### src/rtl/bch_decoder.sv
// bch_decoder: serial SEC-DED decoder for BCH(63,56), g(x)=x^7+x^6+x^2+1.
// Define BCH_DEC_EARLY_EXIT_EN to leave correction on the matching bit instead of after all 63.
module bch_decoder #(
    parameter int N = 63,
    parameter int K = 56,
    parameter logic [6:0] GLOW = 7'b1000101
) (
    input  logic         clk,
    input  logic         rst_n,
    input  logic [N-1:0] R,
    input  logic         isEn2,
    output logic [N-1:0] Rc,
    output logic [K-1:0] D,
    output logic [5:0]   Err_Pos,
    output logic         Corrected,
    output logic         Uncorrectable,
    output logic         Decode_Done
);
    typedef enum logic [2:0] {IDLE, SYND, EVAL, CORR, DONE} state_t;

    state_t       state_q;
    logic [N-1:0] rc_q;
    logic [6:0]   s_q, p_q;
    logic [5:0]   cnt_q, pos_q;
    logic         par_q, corr_q, unc_q, done_q;
    logic         bit_w, hit_w, exit_w;

    assign bit_w = rc_q[cnt_q];
    // p walks x^j mod g(x); a single error at j leaves exactly that value in s
    assign hit_w = (p_q == s_q) && !corr_q;
`ifdef BCH_DEC_EARLY_EXIT_EN
    assign exit_w = hit_w || (cnt_q == 6'd62);
`else
    assign exit_w = (cnt_q == 6'd62);
`endif

    assign Rc            = rc_q;
    assign D             = rc_q[N-1:N-K];
    assign Err_Pos       = pos_q;
    assign Corrected     = corr_q;
    assign Uncorrectable = unc_q;
    assign Decode_Done   = done_q;

    always_ff @(posedge clk or negedge rst_n) begin
        if (!rst_n) begin
            state_q <= IDLE;
            rc_q    <= '0;
            s_q     <= '0;
            p_q     <= '0;
            cnt_q   <= '0;
            pos_q   <= '0;
            par_q   <= 1'b0;
            corr_q  <= 1'b0;
            unc_q   <= 1'b0;
            done_q  <= 1'b0;
        end else begin
            case (state_q)
                IDLE: if (isEn2) begin
                    rc_q    <= R;
                    s_q     <= '0;
                    par_q   <= 1'b0;
                    cnt_q   <= 6'd62;
                    pos_q   <= '0;
                    corr_q  <= 1'b0;
                    unc_q   <= 1'b0;
                    state_q <= SYND;
                end
                SYND: begin
                    s_q   <= {s_q[5:0], bit_w} ^ (s_q[6] ? GLOW : 7'd0);
                    par_q <= par_q ^ bit_w;
                    cnt_q <= cnt_q - 6'd1;
                    if (cnt_q == 6'd0) state_q <= EVAL;
                end
                EVAL: begin
                    if (s_q == 7'd0 || !par_q) begin
                        unc_q   <= (s_q != 7'd0);
                        done_q  <= 1'b1;
                        state_q <= DONE;
                    end else begin
                        p_q     <= 7'd1;
                        cnt_q   <= 6'd0;
                        state_q <= CORR;
                    end
                end
                CORR: begin
                    if (hit_w) begin
                        rc_q[cnt_q] <= ~rc_q[cnt_q];
                        pos_q       <= cnt_q;
                        corr_q      <= 1'b1;
                    end
                    p_q   <= {p_q[5:0], 1'b0} ^ (p_q[6] ? GLOW : 7'd0);
                    cnt_q <= cnt_q + 6'd1;
                    if (exit_w) begin
                        unc_q   <= !(corr_q || hit_w);
                        done_q  <= 1'b1;
                        state_q <= DONE;
                    end
                end
                DONE: if (!isEn2) begin
                    done_q  <= 1'b0;
                    state_q <= IDLE;
                end
                default: state_q <= IDLE;
            endcase
        end
    end
endmodule

### config.mk
export PLATFORM = ihp-sg13g2
export DESIGN_NAME = bch_decoder
export DESIGN_NICKNAME = d
export VERILOG_FILES = /design/src/rtl/bch_decoder.sv
export SDC_FILE = /design/constraint.sdc
export NUM_CORES = 1
export LEC_CHECK = 0
export BUFFER_PORTS_ARGS = -buffer_cell sg13g2_buf_2
export CORE_MARGIN = 24
export CORE_UTILIZATION = 55
export CTS_CLUSTER_DIAMETER = 100
export CTS_CLUSTER_SIZE = 6
export DETAILED_ROUTE_END_ITERATION = 10
export GPL_ROUTABILITY_DRIVEN = 0
export PLACE_DENSITY = 0.94
export SLEW_MARGIN = 5
export SYNTH_ARGS = -nofsm -noshare
export SYNTH_HDL_FRONTEND = slang
export SYNTH_SLANG_ARGS = --single-unit
### constraint.sdc
create_clock -name clk -period 3.4 [get_ports clk]
set_clock_uncertainty 0.15 [all_clocks]
set_input_delay 0.51 -clock clk [delete_from_list [all_inputs] [get_ports clk]]
set_output_delay 0.51 -clock clk [all_outputs]
set_load 0.05 [all_outputs]
==> key figures <==
Logic synthesis
  – Synth Flop Type: dfrbpq_1
  – Post-Syn Nets: 884
  – Syn avg cell area: 14.59 um^2
  – Post-synthesis cell area: 11,940 um^2
  – Unique masters post-synth: 40
  – Post-synthesis register bit count: 96
  – Synth Instances: 818
  – Sequential-to-total area share from yosys stat: 0.3941
  – Synth warn: 1

Setup path
  – Nature of the critical path startpoint: register
  – Worst setup EP type: register
  – Worst Path Max Fanout: 8
  – CP max stage delay: 0.25 ns
  – Crit path top cell by count: buf_1
  – Crit Path Class: reg2reg
  – Worst Path Arrival: 2.66 ns
  – CP delay by family, top: buffers and inverters
  – WP buf/inv: 6
  – CP Cell Sequence: buf_1, buf_1, buf_1, mux2_1, a22oi_1, a21oi_1, nor4_2, nand2_2, buf_1, buf_1, buf_1, a221oi_1
  – CP required: 3.40 ns
  – Worst path slowest cell: nor4_2

Finish
  – Area grow syn2layout: 15.13%
  – Share of cells above drive strength 1: 0.2238
  – Layout Cell Area excl Fill: 13,740 um^2
  – Fin nets: 1,069
  – Final Core Density: 0.6513
  – Filler instances: 989
  – Number of antenna diodes: 0
  – Register area: 4703 um^2
  – Footprint of the multi-input gates: 5225 um^2

CTS
  – Setup bufs post-CTS: 0
  – Clock Pin Slew Worst Setup and Hold Paths: 0.03 ns
  – CTS tree: built
  – H-tree levels: 4
  – Clock Latency Late Sink: 0.30 ns
  – CTS hold repair buffers: 0
  – Clock Path Buffers: 2
  – CTS Buf Count: 17
  – CTS resizes: 0
  – Clk sinks: 96
  – Clk root buf: buf_8

Global route
  – First-pass GRT wire length: 49.93 mm
  – Vias in the first global route: 6,790
  – Largest net degree at the start of global routing: 17
  – Gr ovfl total: 0
  – Total global-route track usage: 0.1141
  – Initial antenna violation count: 0

Detailed routing
  – # DRC: 0
  – Routed Antenna Nets: 0
  – Vias per cell: 7.228
  – First-pass DRT Iterations: 6
  – Wl on Metal2: 15.61 mm
  – DR WL/cell: 33.44 um
  – Metal4 WL: 3.627 mm
  – Length of routed Metal3 wiring: 14.11 mm
  – Vias: 7,235
  – DR iter-0 viols: 760
  – Total Wirelength: 33.47 mm

Placement
  – Port buffer count: 193
  – Post-placement cell area: 12,990 um^2
  – Detailed Place HPWL: 26.61 mm

Floorplan
  – Die X: 195.3 um
  – Row count: 38
  – Initial core utilization: 0.5657
  – Die height: 195.3 um
  – Core area: 21,100 um^2
  – Die Area: 38,150 um^2
  – Total I/O pin count: 194
  – Well Taps: 0

STA
  – Slew Limit Fails: 0
  – Count of final hold-check violations: 0
  – Fin crit share: 0.7843
  – RSZ-0062 raised after global routing: false
  – Max-fanout violation count: 1
  – Worst-margin pin slew: 0.4007 ns
  – Final Setup Violations: 0
  – Setup TNS: 0 ns
  – FMAX: 375.0 MHz
  – Final min period: 2.667 ns
  – Hold_ws: 0.1408 ns
  – Relative slew slack: 0.8402

Pwr
  – LEAKAGE: 563.9 nW
  – Peak VDD IR: 14.12 mV
  – Cell Pwr Density: 552.5 nW/um^2

Worst hold path
  – Hold WC Path Type: reg2reg

Job
  – Max_cap viols: 0

Outcome
  – Status: finished with violations
  – Failing checks: fanout limit
[metrics by stage]
stage / total power [mW] / setup WS (ns) / instances
floorplan: 5.917 / 1.782 / 818
global placement: 6.352 / 1.072 / 984
detailed placement: 6.458 / 0.8942 / 984
CTS: 7.531 / 0.8543 / 1001
global route: 7.916 / 0.5921 / 1001
finish: 7.591 / 0.7334 / 1001
[layout by cell type (no fill, tap or decap), types with 5 or more instances in the layout]
cell	count
mux2_1	16
dfrbpq_1	96
buf_1	113
nor3_1	66
a21o_1	12
and2_1	9
inv_1	85
nand3_1	23
xor2_1	9
nor2b_1	7
buf_2	193
a21oi_1	77
a221oi_1	65
a22oi_1	29
nor4_1	5
o21ai_1	92
buf_16	16
nand2_1	31
nor2_1	17
[power by group]
part	switching (mW)	total, mW	internal [mW]
registers	0.407	2.63	2.22
clock network	0.333	1.04	0.704
logic	2.81	3.93	1.12
[cell type report]
cell class              instances  share of cell area
flip-flops and latches         96              0.3423
multi-input cells             493              0.3803
clock buffers                  17             0.05454
inverters                      89             0.03578
repair buffers                306              0.1871
[Yosys cell counts (all sizes together), types with 16 or more instances]
| master | n | area [um^2] |
|---|---|---|
| nand2 | 32 | 235.9 |
| nor2 | 18 | 134.3 |
| mux2 | 16 | 290.3 |
| a21oi | 79 | 727.6 |
| o21ai | 92 | 834.6 |
| nand3 | 23 | 208.7 |
| a221oi | 65 | 943.5 |
| buf | 140 | 1515 |
| nor3 | 67 | 615.1 |
| dfrbpq | 96 | 4703 |
| a22oi | 29 | 314.6 |
| inv | 89 | 491.7 |
[worst reg2reg max path, stage delays in order (launching register included)]
cell and delay, ns:
dfrbpq_1 0.23, buf_1 0.19, buf_1 0.16, buf_1 0.19, mux2_1 0.20, a22oi_1 0.09, a21oi_1 0.14, nor4_2 0.25
nand2_2 0.22, buf_1 0.18, buf_1 0.18, buf_1 0.18, a221oi_1 0.16
[path summary, 6_finish.rpt]
| check | from | to | slack (ns) | cells past startpoint |
|---|---|---|---|---|
| max in group asynchronous | rst_n | Rc[23] | 2.12 | 4 |
| min in group asynchronous | rst_n | Rc[1] | 0.30 | 1 |
| setup reg to reg | cnt_q[2] | Rc[23] | 0.73 | 12 |
| hold / removal | Err_Pos[4] | Err_Pos[4] | 0.14 | 2 |
| hold reg to reg | Err_Pos[4] | Err_Pos[4] | 0.14 | 2 |
| setup / recovery | cnt_q[2] | Rc[23] | 0.73 | 12 |
[state kept, by name, summed over array words and instances (netlist names)]
signal / flops
Uncorrectable: 1
Rc: 63
p_q: 7
par_q: 1
Err_Pos: 6
cnt_q: 6
Decode_Done: 1
Corrected: 1
s_q: 7
state_q: 3
[layer usage]
metal / GRT usage / share of wire / up-vias
Metal1: - / - / 3308
Metal2: 0.2904 / 0.47 / 3313
Metal3: 0.1670 / 0.42 / 596
Metal4: 0.01356 / 0.11 / 18
Metal5: 0.0005432 / 0.0035 / -
[kinds of logic (layout without fill, tap and decap cells)]
kind of cell	count (synthesis)	after routing	synth area share
simple gates	185	185	0.1402
compound gates	278	278	0.2503
buf+inv	229	412	0.1682
mux	19	19	0.03390
xor+xnor	11	11	0.01338
flops	96	96	0.3941
No activity file was read; power rests on OpenSTA's default activity.
